==> src/rtl/pc_gen_if.sv <==
// Fetch request bus between the PC generator and instruction memory.
// Carries the group PC, its valid lanes, the AdEL flag and the valid/ready pair.
// The generator drives the request and memory returns ready.
interface pc_gen_if #(
    parameter int ADDR_W  = 32,
    parameter int FETCH_N = 1
);
    logic               req_valid;
    logic               req_ready;
    logic [ADDR_W-1:0]  pc;
    logic [FETCH_N-1:0] lane_mask;
    logic               excp_adel;

    modport master (
        output req_valid,
        output pc,
        output lane_mask,
        output excp_adel,
        input  req_ready
    );

    modport slave (
        input  req_valid,
        input  pc,
        input  lane_mask,
        input  excp_adel,
        output req_ready
    );
endinterface

==> src/rtl/pc_gen.sv <==
// Fetch-address generator: holds fetch PC, issues aligned group requests, applies flush/branch redirects.
// Latency: redirect or accepted request in cycle n is reflected on pc in cycle n+1; first request right after reset.
// Backpressure: pc holds while stalled or not accepted; a branch seen under stall is buffered until stall drops.
module pc_gen #(
    parameter int          ADDR_W   = 32,
    parameter logic [31:0] RESET_PC = 32'hBFC0_0000,
    parameter int          FETCH_N  = 1
) (
    input  logic              clk,
    input  logic              rst,
    input  logic              i_stall,
    input  logic              i_flush,
    input  logic [ADDR_W-1:0] i_flush_pc,
    input  logic              i_br_valid,
    input  logic [ADDR_W-1:0] i_br_target,
    output logic              o_redir_pend,
    pc_gen_if.master          m_fetch
);
    // Fetch group size in bytes and lanes-index width.
    localparam int L = $clog2(FETCH_N);
    localparam int G = FETCH_N * 4;

    logic [ADDR_W-1:0]  r_pc;
    logic               r_pend_vld;
    logic [ADDR_W-1:0]  r_pend_addr;

    logic               w_adel;
    logic               w_req_vld;
    logic               w_accept;
    logic [ADDR_W-1:0]  w_seq_next;
    logic [FETCH_N-1:0] w_lane_mask;

    // Request is withheld on a misaligned PC and while a buffered redirect makes the PC stale.
    assign w_adel     = (r_pc[1:0] != 2'b00);
    assign w_req_vld  = !w_adel && !r_pend_vld;
    assign w_accept   = w_req_vld && m_fetch.req_ready && !i_stall;
    // Next group starts at the following G-aligned address; natural ADDR_W wrap.
    assign w_seq_next = (r_pc & ~ADDR_W'(G - 1)) + ADDR_W'(G);

    generate
        if (FETCH_N == 1) begin : g_single
            assign w_lane_mask = 1'b1;
        end else begin : g_multi
            logic [L-1:0] w_lane_idx;
            assign w_lane_idx = r_pc[L+1:2];
            // Lanes before the entry word of the group are not part of this fetch.
            always_comb begin
                w_lane_mask = '0;
                for (int i = 0; i < FETCH_N; i++) begin
                    w_lane_mask[i] = (i >= int'(w_lane_idx));
                end
            end
        end
    endgenerate

    // PC / pending-redirect update in fixed priority: flush, branch, buffered branch, pending, sequential.
    always_ff @(posedge clk or posedge rst) begin
        if (rst) begin
            r_pc        <= ADDR_W'(RESET_PC);
            r_pend_vld  <= 1'b0;
            r_pend_addr <= '0;
        end else if (i_flush) begin
            r_pc       <= i_flush_pc;
            r_pend_vld <= 1'b0;
        end else if (i_br_valid && !i_stall) begin
            r_pc       <= i_br_target;
            r_pend_vld <= 1'b0;
        end else if (i_br_valid && i_stall) begin
            r_pend_addr <= i_br_target;
            r_pend_vld  <= 1'b1;
        end else if (r_pend_vld && !i_stall) begin
            r_pc       <= r_pend_addr;
            r_pend_vld <= 1'b0;
        end else if (w_accept) begin
            r_pc <= w_seq_next;
        end
    end

    assign m_fetch.req_valid = w_req_vld;
    assign m_fetch.pc        = r_pc;
    assign m_fetch.lane_mask = w_lane_mask;
    assign m_fetch.excp_adel = w_adel;
    assign o_redir_pend      = r_pend_vld;
endmodule

==> src/flat_wrapper.sv <==
// flat-port wrapper written by rule: the top's interface ports become plain ports
module pc_gen_flat 
#(
    parameter int          ADDR_W   = 32,
    parameter logic [31:0] RESET_PC = 32'hBFC0_0000,
    parameter int          FETCH_N  = 1
)
  (clk, rst, i_stall, i_flush, i_flush_pc, i_br_valid, i_br_target, o_redir_pend, m_fetch_req_valid, m_fetch_pc, m_fetch_lane_mask, m_fetch_excp_adel, m_fetch_req_ready);
  pc_gen_if #(.ADDR_W(ADDR_W), .FETCH_N(FETCH_N)) m_fetch_i ();
  input  logic clk;
  input  logic rst;
  input  logic i_stall;
  input  logic i_flush;
  input  logic [ADDR_W-1:0] i_flush_pc;
  input  logic i_br_valid;
  input  logic [ADDR_W-1:0] i_br_target;
  output logic o_redir_pend;
  output wire logic [$bits(m_fetch_i.req_valid)-1:0] m_fetch_req_valid;
  output wire logic [$bits(m_fetch_i.pc)-1:0] m_fetch_pc;
  output wire logic [$bits(m_fetch_i.lane_mask)-1:0] m_fetch_lane_mask;
  output wire logic [$bits(m_fetch_i.excp_adel)-1:0] m_fetch_excp_adel;
  input wire logic [$bits(m_fetch_i.req_ready)-1:0] m_fetch_req_ready;
  assign m_fetch_req_valid = m_fetch_i.req_valid;
  assign m_fetch_pc = m_fetch_i.pc;
  assign m_fetch_lane_mask = m_fetch_i.lane_mask;
  assign m_fetch_excp_adel = m_fetch_i.excp_adel;
  assign m_fetch_i.req_ready = m_fetch_req_ready;
  pc_gen #(.ADDR_W(ADDR_W), .RESET_PC(RESET_PC), .FETCH_N(FETCH_N)) u_core (.clk(clk), .rst(rst), .i_stall(i_stall), .i_flush(i_flush), .i_flush_pc(i_flush_pc), .i_br_valid(i_br_valid), .i_br_target(i_br_target), .o_redir_pend(o_redir_pend), .m_fetch(m_fetch_i));
endmodule
==> config.mk <==
export PLATFORM = asap7
export DESIGN_NAME = pc_gen_flat
export DESIGN_NICKNAME = d
export VERILOG_FILES = /design/src/rtl/pc_gen_if.sv /design/src/rtl/pc_gen.sv /design/src/flat_wrapper.sv
export SDC_FILE = /design/constraint.sdc
export NUM_CORES = 1
export LEC_CHECK = 0
export ABC_AREA = 1
export CAP_MARGIN = 40
export CORE_MARGIN = 0.5
export CORE_UTILIZATION = 24
export CORNER = BC
export DETAILED_ROUTE_END_ITERATION = 8
export DONT_BUFFER_PORTS = 1
export GPL_TIMING_DRIVEN = 1
export HOLD_SLACK_MARGIN = 5.0
export PLACE_DENSITY = 0.49
export SETUP_SLACK_MARGIN = 20.0
export SLEW_MARGIN = 30
export SYNTH_ARGS = -nofsm -noshare
export SYNTH_HDL_FRONTEND = slang
export SYNTH_SLANG_ARGS = --single-unit
==> constraint.sdc <==
# times in ps, capacitances in fF
create_clock -name clk -period 222 [get_ports clk]
set_input_delay 22.2 -clock clk [delete_from_list [all_inputs] [get_ports clk]]
set_output_delay 22.2 -clock clk [all_outputs]
set_load 0.5 [all_outputs]
==> out/metrics.cfg, run 1 <==
[synth]
synth_ff_type=DFFASRHQNx1
syn_area_um2=71.5
ys_seq_elements=65
yosys.cell_types.count=28
synth_xor_area_share_pct=1.12
synth_comb_area_leader=compound AO/OA/AOI/OAI gates
yosysSeqAreaShare_pct=34.5
synth_compound_area_share_pct=32.4
synthAdderAreaFrac_pct=0
syn_area_per_cell_um2=0.128
synthSimpleGateAreaFrac_pct=24.6
ys_warn_count=1
synthArstFlopShare_pct=100
syn_inst=558

[final_layout]
area_growth_pct=35.5
final_common_cell=BUFx2
layout_common_cells=BUFx2 (196), NAND2x1 (92), OAI21x1 (68), TIEHIx1 (66), DFFASRHQNx1 (65)
nNetsFinal=918
insertedDiodeCount=0
filler_cell_count=1531
drive_above_1_share_pct=42.3

[cts]
clk_path_buf_depth=2
htreeDepth=3
clk_pin_slew_ps=18
cts_made_buffers=9
cts.root.buffer_cell=BUFx4
cts.sinks=65
tritoncts=built
insertion_delay_ps=48

[routing]
ant_nets=0
wl_m3_um=957
route.detailed.drc=0
top_layer=M5
wl_m2_um=784
dr.pass1.iters=3
wire_per_inst_um=1.96
drt_iter0_drc=81
m4_wirelength_um=123
vias=6007
drt_wl_total_um=1920
viasPerCell=6.14

[power]
power_mw=1.55
power.switching_uw=542
pwr-share-clk_pct=24.0
p_int_mw=1.01
power.share.sequential_pct=35.9
swShare_pct=35.0
ir_drop_uv=3110
powerDensity_nw_per_um2=16000
power_frac_comb_pct=40.0
p_leak_nw=49.2

[critical_path]
rr_worst_depth=6
cp_slowest_cell=DFFASRHQNx1
ff2ff_setup_slack_ps=22
critPathCaptureType=flip-flop
path_class=reg2reg
crit_required_ps=254
startpoint=u_core.m_fetch.pc[0]$_DFFE_PP0P_
worstReg2RegEnd=u_core.m_fetch.pc[18]$_DFFE_PP0P_
crit_family=simple AND/OR/NAND/NOR gates
crit_chain=INVx1 -> OR4x1 -> NAND2x2 -> BUFx6f -> OAI21x1 -> OAI22x1
startpoint_type=flip-flop
arrival_ps=232
crit-reg2reg-launch=u_core.m_fetch.pc[0]$_DFFE_PP0P_
critPathMaxFanout=14
max_stage_delay_ps=50
crit_buf_inv=2

[floorplanning]
die_area_um2=333
die_w_um=18.3
fp-row-count=63
ioPinCount=106
die_y_um=18.3
start_util_pct=24.5
core_area_um2=292

[grt]
grt_overflow=0
grt_max_degree=41
grt_pass1_vias=5709
track_usage_pct=7.06
grt_pass1_wl_um=2970

[hold_path]
worstHoldStart=i_flush
worst_hold_path_type=in2reg
min_delay_worst_endpoint=u_core.m_fetch.pc[22]$_DFFE_PP1P_
whs_path_depth=2

[place]
gp_congestion=0.541
io_buffers=0
hpwl_um=1400

[flow_run]
drv_cap=0

[sta]
tightest_slew_ps=103
fin_setup_tns_ps=0
period_share_pct=90.0
setup_viol=0
rsz0062_at_grt=true
holdWs_ps=-17.6
clock_skew_ps=3.69
period_minus_slack_ps=200
maxSlewViolCount=0
fmax_ghz=5.01
hold_viol=12
slew-limit-headroom_pct=67.9

[status]
violations=negative hold slack
outcome=finished with violations

==> Yosys cell counts (5+ instances only) <==
master	count	area share (%)
INVx1	47	2.9
OAI21x1	68	11
DFFASRHQNx1	65	34
NAND2x2	6	1.2
OA211x2	6	0.98
OR2x2	13	1.6
NAND2x1	94	12
OA21x2	47	6.7
BUFx3	5	0.61
NOR2x2	6	1.2
AOI21x1	34	5.5
NOR2x1	58	7.1
BUFx2	25	2.5
OAI22x1	14	2.9
AO21x1	39	4.8
==> kinds of logic (layout without fill, tap and decap cells) <==
family                 Yosys count  count (layout)
AO/OA/AOI/OAI                  210             210
AND/OR/NAND/NOR                191             191
flip-flops                      65              65
XOR/XNOR                         5               5
buffers and inverters           86             315
other                            1              66
==> through the flow <==
stage                     instance area, um^2  utilization (%)  worst slack, ps  hold slack, ps  std cells
after floorplan                          74.4                -             23.9            24.2        623
after global placement                   77.7             26.6             14.6            18.4        735
after detailed placement                 77.7             26.6             15.5            18.1        735
after CTS                                91.0             31.2             18.4           -19.8        906
after global routing                     96.9             33.2             16.9           -18.9        978
final                                    96.9             33.2             22.3           -17.6        978
==> worst reg2reg max path, stage delays in order, from the launching register on <==
cell	delay (ps)
DFFASRHQNx1	50
INVx1	12
OR4x1	32
NAND2x2	25
BUFx6f	25
OAI21x1	29
OAI22x1	11
==> how the worst max path moves through the flow <==
stage / end / slack (ps) / depth (start not counted)
2_1_floorplan: u_core.m_fetch.pc[10]$_DFFE_PP0P_ / 24 / 8
5_1_grt: u_core.m_fetch.pc[18]$_DFFE_PP0P_ / 17 / 6
3_3_place_gp: u_core.m_fetch.pc[18]$_DFFE_PP0P_ / 15 / 8
4_1_cts: u_core.m_fetch.pc[18]$_DFFE_PP0P_ / 18 / 8
6_report: u_core.m_fetch.pc[18]$_DFFE_PP0P_ / 22 / 6
3_5_place_dp: u_core.m_fetch.pc[18]$_DFFE_PP0P_ / 16 / 8
==> final cells by class <==
type | count | area, um^2 | share of cell area, %
Multi-Input combinational cell | 406 | 42.0 | 43.3
Sequential cell | 65 | 24.6 | 25.4
Tap cell | 126 | 3.67 | 3.79
Tie cell | 66 | 2.89 | 2.98
Inverter | 51 | 2.32 | 2.39
Clock buffer | 14 | 1.81 | 1.87
Timing Repair Buffer | 249 | 19.5 | 20.2
Clock inverter | 1 | 0.0729 | 0.0752
==> power groups by stage <==
stage,registers (mW),logic (mW),clock network (mW)
floorplan,0.566,0.401,0
finish,0.556,0.620,0.372
CTS,0.563,0.554,0.377
global placement,0.575,0.447,0
global route,0.561,0.654,0.391
detailed placement,0.575,0.447,0
==> registers in the layout (all words and copies together) (netlist names) <==
name,flops
u_core.m_fetch.pc,32
u_core.r_pend_addr,32
u_core.o_redir_pend,1
==> repair_timing <==
item	4_1_cts	5_1_grt
setup endpoints to repair	13	19
resized for setup	2	3
cloned	0	0
setup buffers	4	28
endpoints found under the hold margin	105	48
hold buffers	152	44
pin swaps	0	8
==> metal layers <==
layer / up-vias / GRT usage [%]
M1: 2349 / -
M2: 3342 / 15.9
M3: 254 / 14.4
M4: 62 / 2.28
M5: 0 / 1.74
M6: 0 / 0
M7: - / 0
No activity file was read; power rests on OpenSTA's default activity.
==> inputs of run 2 (changes only) <==
Settings changed: CORE_UTILIZATION 24 to 30, PLACE_DENSITY 0.49 to 0.55.
==> run 2 against run 1 <==
Compared with the run above: the flow now finishes without violations; via count rose by 4.4%; wire length rose by 0.47%; sequential share of layout area fell by 0.46 points; critical path depth rose by 1; critical path type unchanged.
==> out/metrics.cfg, run 2 (synthesis results as in run 1) <==
[power]
p_leak_nw=50.9  ; +3.6%
powerDensity_nw_per_um2=15800  ; -0.86%
ir_drop_uv=5130  ; +65%

[critical_path]
startpoint_type=flip-flop
critPathMaxFanout=31  ; +17
worstReg2RegEnd=u_core.m_fetch.pc[26]$_DFFE_PP1P_
path_class=reg2reg
crit_required_ps=255  ; about the same
critPathCaptureType=flip-flop
startpoint=u_core.o_redir_pend$_DFFE_PP0P_
arrival_ps=233  ; about the same
ff2ff_setup_slack_ps=22  ; about the same
rr_worst_depth=7  ; +1
crit-reg2reg-launch=u_core.o_redir_pend$_DFFE_PP0P_

[grt]
grt_max_degree=33  ; -20%
grt_pass1_wl_um=2900  ; -2.6%
grt_pass1_vias=5747  ; +0.67%
grt_overflow=0  ; unchanged
track_usage_pct=8.59  ; +1.5 points

[floorplanning]
die_y_um=16.4  ; -10%
start_util_pct=30.2  ; +5.7 points
fp-row-count=57  ; -9.5%
ioPinCount=106  ; unchanged
die_area_um2=270  ; -19%
die_w_um=16.4  ; -10%
core_area_um2=237  ; -19%

[sta]
fmax_ghz=5.00  ; -0.21%
setup_viol=0  ; unchanged
period_minus_slack_ps=200  ; +0.419 ps
tightest_slew_ps=95.2  ; -7.62 ps
fin_setup_tns_ps=0  ; unchanged
slew-limit-headroom_pct=70.3  ; +2.4 points
maxSlewViolCount=0  ; unchanged
period_share_pct=90.2  ; +0.19 points
hold_viol=0  ; -12
clock_skew_ps=4.09  ; +0.400 ps
rsz0062_at_grt=true

[hold_path]
whs_path_depth=5  ; +3
worst_hold_path_type=in2reg
min_delay_worst_endpoint=u_core.m_fetch.pc[1]$_DFFE_PP0P_
worstHoldStart=i_flush_pc[1]

[final_layout]
layout.cells.non_filler=995  ; +1.7%
drive_above_1_share_pct=44.2  ; +1.9 points
layout_common_cells=BUFx2 (220), NAND2x1 (92), OAI21x1 (68), TIEHIx1 (66), DFFASRHQNx1 (65)
nNetsFinal=947  ; +3.2%
final_common_cell=BUFx2
area_growth_pct=38.0
insertedDiodeCount=0  ; unchanged
filler_cell_count=1232  ; -20%
post-route-util_pct=41.7  ; +8.5 points

[routing]
ant_nets=0  ; unchanged
drt_iter0_drc=65  ; -20%
m4_wirelength_um=136  ; +11%
top_layer=M5
wl_m2_um=724  ; -7.7%
viasPerCell=6.30  ; +2.6%
wl_m3_um=1020  ; +6.1%
wire_per_inst_um=1.94  ; -1.2%
route.detailed.drc=0  ; unchanged
dr.pass1.iters=4  ; +1
vias=6273  ; +4.4%
drt_wl_total_um=1930  ; +0.47%

[cts]
htreeDepth=3  ; unchanged
cts.root.buffer_cell=BUFx4
clk_path_buf_depth=2  ; unchanged
cts.sinks=65  ; unchanged
cts_made_buffers=9  ; unchanged
clk_pin_slew_ps=16  ; about the same
tritoncts=built
insertion_delay_ps=48  ; about the same

[status]
outcome=completed

[place]
io_buffers=0  ; unchanged
hpwl_um=1340  ; -3.9%
gp_congestion=0.537  ; -0.70%
place_inst=726  ; -1.2%

[flow_run]
drv_cap=0  ; unchanged

## run 2: cell types whose count changed in the layout (fill, tap and decap cells not counted)
cell     change
BUFx12f      +1
INVx2        +2
INVx3        -1
BUFx2       +24
BUFx6f       -2
AND3x1       +1
INVx1        -1
BUFx3        +6
AND3x4       -1
## run 2: final cells by class
cell class	instances	area, um^2	share of cell area [%]
Clock buffer	14	1.81	1.83
Clock inverter	1	0.0729	0.0739
Timing Repair Buffer	278	21.8	22.1
Sequential cell	65	24.6	25.0
Tie cell	66	2.89	2.93
Tap cell	114	3.32	3.37
Inverter	51	2.32	2.35
Multi-Input combinational cell	406	41.8	42.4
## run 2: routing by layer
metal | up-vias | GRT usage (%)
M7 | - | 0
M6 | 0 | 0
M5 | 0 | 2.22
M4 | 70 | 2.69
M3 | 299 | 18.2
M2 | 3497 | 18.7
M1 | 2407 | -
## run 2: repair_timing
action / in CTS / in global routing
setup endpoints to repair: 1 / 19
endpoints found under the hold margin: 94 / 51
setup buffers: 2 / 32
resized for setup: 0 / 4
pin swaps: 0 / 17
hold buffers: 149 / 71
## run 2: how the worst max path moves through the flow
stage	slack, ps	end	cells after the start
2_1_floorplan	24	u_core.m_fetch.pc[10]$_DFFE_PP0P_	8
3_3_place_gp	25	u_core.m_fetch.pc[30]$_DFFE_PP0P_	8
3_5_place_dp	24	u_core.m_fetch.pc[19]$_DFFE_PP0P_	9
4_1_cts	21	u_core.m_fetch.pc[30]$_DFFE_PP0P_	8
5_1_grt	16	u_core.m_fetch.pc[29]$_DFFE_PP1P_	9
6_report	22	u_core.m_fetch.pc[26]$_DFFE_PP1P_	7
## run 2: power by group
| part | total [mW] | internal [mW] | switching, mW |
|---|---|---|---|
| Clock | 0.368 | 0.205 | 0.163 |
| Combinational | 0.642 | 0.335 | 0.307 |
| Sequential | 0.553 | 0.475 | 0.0778 |
| Total | 1.56 | 1.01 | 0.548 |
## run 2: critical path, cell delays in order (launching register included)
cell and delay, ps:
DFFASRHQNx1 56, NOR2x2 15, INVx2 7, BUFx3 32, OA21x2 29, OAI21x1 7, AOI21x1 11, OAI21x1 12
## run 2: per-stage QoR
step           instance area (um^2)  hold WS, ps  total power [mW]  setup WS, ps
6_report                       98.7         9.53              1.56          21.9
5_1_grt                        98.7         6.92              1.62          16.1
4_1_cts                        90.4        -21.0              1.49          21.3
3_5_place_dp                   77.5         25.1              1.03          23.5
3_3_place_gp                   77.5         25.2              1.02          25.4
2_1_floorplan                  74.4         24.2             0.967          23.9
==> inputs of run 3 (changes only) <==
Settings changed: CELL_PAD_IN_SITES_DETAIL_PLACEMENT from default to 1, CELL_PAD_IN_SITES_GLOBAL_PLACEMENT from default to 2, PLACE_DENSITY 0.55 to 0.73.
==> run 3 against run 2 <==
Compared with the run above: critical path depth unchanged; design area increased by 0.15%; sequential share of layout area hardly changed; non-clock buffer count shrank 1; count of clock-buffer cells in the layout did not move; via count shrank 1.6%; die area did not move; critical path type unchanged; utilization up 0.062 points; highest routed layer unchanged; final cell count down 0.10%; clock skew decreased by 0.071 ps; sequential cell count is the same.
==> out/metrics.cfg, run 3 (synthesis results as in run 1) <==
[status]
outcome=completed

[cts]
cts.sinks=65  ; unchanged
cts_made_buffers=9  ; unchanged
htreeDepth=3  ; unchanged
cts.root.buffer_cell=BUFx4
insertion_delay_ps=48  ; about the same
clk_path_buf_depth=2  ; unchanged
tritoncts=built
clk_pin_slew_ps=18  ; +2 ps

[routing]
ant_nets=0  ; unchanged
wl_m3_um=1020  ; +0.49%
viasPerCell=6.21  ; -1.5%
drt_iter0_drc=54  ; -17%
vias=6171  ; -1.6%
m4_wirelength_um=151  ; +11%
dr.pass1.iters=4  ; unchanged
route.detailed.drc=0  ; unchanged
wl_m2_um=781  ; +7.9%
wire_per_inst_um=2.01  ; +3.7%
drt_wl_total_um=2000  ; +3.6%

[critical_path]
arrival_ps=234  ; about the same
max_stage_delay_ps=48  ; -8 ps
crit_end=u_core.m_fetch.pc[9]$_DFFE_PP0P_
startpoint=u_core.m_fetch.pc[0]$_DFFE_PP0P_
crit-reg2reg-launch=u_core.m_fetch.pc[0]$_DFFE_PP0P_
cp_slowest_cell=DFFASRHQNx1
crit_family=simple AND/OR/NAND/NOR gates
worstReg2RegEnd=u_core.m_fetch.pc[9]$_DFFE_PP0P_
path_class=reg2reg
critPathCaptureType=flip-flop
crit_chain=INVx1 -> OR4x1 -> NAND2x2 -> BUFx12f -> OAI21x1 -> OAI22x1 -> BUFx2
rr_worst_depth=7  ; unchanged
startpoint_type=flip-flop
crit_buf_inv=3  ; +1
critPathMaxFanout=17  ; -45%
crit_required_ps=255  ; about the same
critical_path_cell_count=7  ; unchanged
ff2ff_setup_slack_ps=22  ; about the same

[sta]
clock_skew_ps=4.02  ; -0.0712 ps
hold_viol=0  ; unchanged
tightest_slew_ps=98.1  ; +2.92 ps
fin_setup_tns_ps=0  ; unchanged
fin_ws_ps=21.7  ; -0.148 ps
slew-limit-headroom_pct=69.3  ; -0.91 points
setup_viol=0  ; unchanged
period_share_pct=90.2  ; about the same
period_minus_slack_ps=200  ; +0.148 ps
fmax_ghz=4.99  ; about the same
rsz0062_at_grt=true
maxSlewViolCount=0  ; unchanged

[floorplanning]
fp-row-count=57  ; unchanged
start_util_pct=30.2  ; unchanged
core_area_um2=237  ; unchanged
die_area_um2=270  ; unchanged
ioPinCount=106  ; unchanged
die_w_um=16.4  ; unchanged
die_y_um=16.4  ; unchanged

[grt]
track_usage_pct=9.08  ; +0.49 points
grt_max_degree=32  ; -3.0%
grt_overflow=0  ; unchanged
grt_pass1_vias=5873  ; +2.2%
grt_pass1_wl_um=3040  ; +5.1%

[power]
p_leak_nw=50.7  ; -0.41%
powerDensity_nw_per_um2=15900  ; +0.47%
ir_drop_uv=3370  ; -34%

[final_layout]
layout_common_cells=BUFx2 (223), NAND2x1 (90), OAI21x1 (68), TIEHIx1 (66), DFFASRHQNx1 (65)
filler_cell_count=1603  ; +30%
drive_above_1_share_pct=44.5  ; +0.39 points
area_growth_pct=38.2
nNetsFinal=946  ; -0.11%
final_common_cell=BUFx2
layout.cells.non_filler=994  ; -0.10%
insertedDiodeCount=0  ; unchanged

[flow_run]
drv_cap=0  ; unchanged

[place]
place_inst=725  ; -0.14%
io_buffers=0  ; unchanged
gp_congestion=0.555  ; +3.4%
dp_slack_ps=17.6  ; -5.94 ps
hpwl_um=1380  ; +3.2%

[hold_path]
worst_hold_path_type=in2reg

run 3: how the worst min path moves through the flow:
| stage | start | end | slack, ps | cells past startpoint |
|---|---|---|---|---|
| 4_1_cts | i_flush | u_core.m_fetch.pc[25]$_DFFE_PP1P_ | -21 | 2 |
| 6_report | i_flush | u_core.m_fetch.pc[6]$_DFFE_PP0P_ | 6 | 3 |
| 2_1_floorplan | i_flush_pc[0] | u_core.m_fetch.pc[0]$_DFFE_PP0P_ | 24 | 2 |
| 3_5_place_dp | i_flush_pc[1] | u_core.m_fetch.pc[1]$_DFFE_PP0P_ | 25 | 2 |
| 5_1_grt | i_flush | u_core.m_fetch.pc[6]$_DFFE_PP0P_ | 2 | 3 |
| 3_3_place_gp | i_flush_pc[1] | u_core.m_fetch.pc[1]$_DFFE_PP0P_ | 25 | 2 |
run 3: timing repair:
action,in CTS,in global routing
gates cloned,0,0
endpoints found under the hold margin,87,53
endpoints found under the setup margin,9,25
hold buffers,151,72
resized for setup,1,8
pin swaps,0,12
setup buffers,11,20
run 3: layer usage:
layer	vias up	track usage, %	share of wire, %
M1	2405	-	-
M2	3436	20.2	39
M3	271	18.7	51
M4	59	3.50	7.6
M5	0	1.76	2.1
M6	0	0	0
M7	-	0	0
run 3: area by class of cell:
type / instances / area [um^2] / area share [%]
clock buffer: 14 / 1.85 / 1.87
clock inverter: 1 / 0.0729 / 0.0738
inverter: 51 / 2.32 / 2.35
multi-input combinational: 406 / 42.1 / 42.6
sequential: 65 / 24.6 / 24.9
tap: 114 / 3.32 / 3.36
tie: 66 / 2.89 / 2.92
timing repair buffer: 277 / 21.6 / 21.9
run 3: worst reg2reg max path, delay by kind of cell (launching register included):
kind	cells	stage delay (ps)
buffers and inverters	3	48
flip-flops	1	48
AND/OR/NAND/NOR	2	55
AO/OA/AOI/OAI	2	35
run 3: power by group:
group | internal (mW) | leakage (nW) | switching [mW]
Clock | 0.209 | 1.57 | 0.167
Combinational | 0.336 | 41.3 | 0.309
Sequential | 0.475 | 7.86 | 0.0771
Total | 1.02 | 50.7 | 0.552
run 3: per-stage QoR:
step | hold WS [ps] | area, um^2 | utilization (%) | total power, mW
2_1_floorplan | 24.2 | 74.4 | - | 0.967
3_3_place_gp | 24.8 | 77.4 | 32.7 | 1.02
3_5_place_dp | 25.0 | 77.4 | 32.7 | 1.03
4_1_cts | -20.8 | 91.3 | 38.6 | 1.51
5_1_grt | 1.97 | 98.8 | 41.7 | 1.63
6_report | 6.18 | 98.8 | 41.7 | 1.57
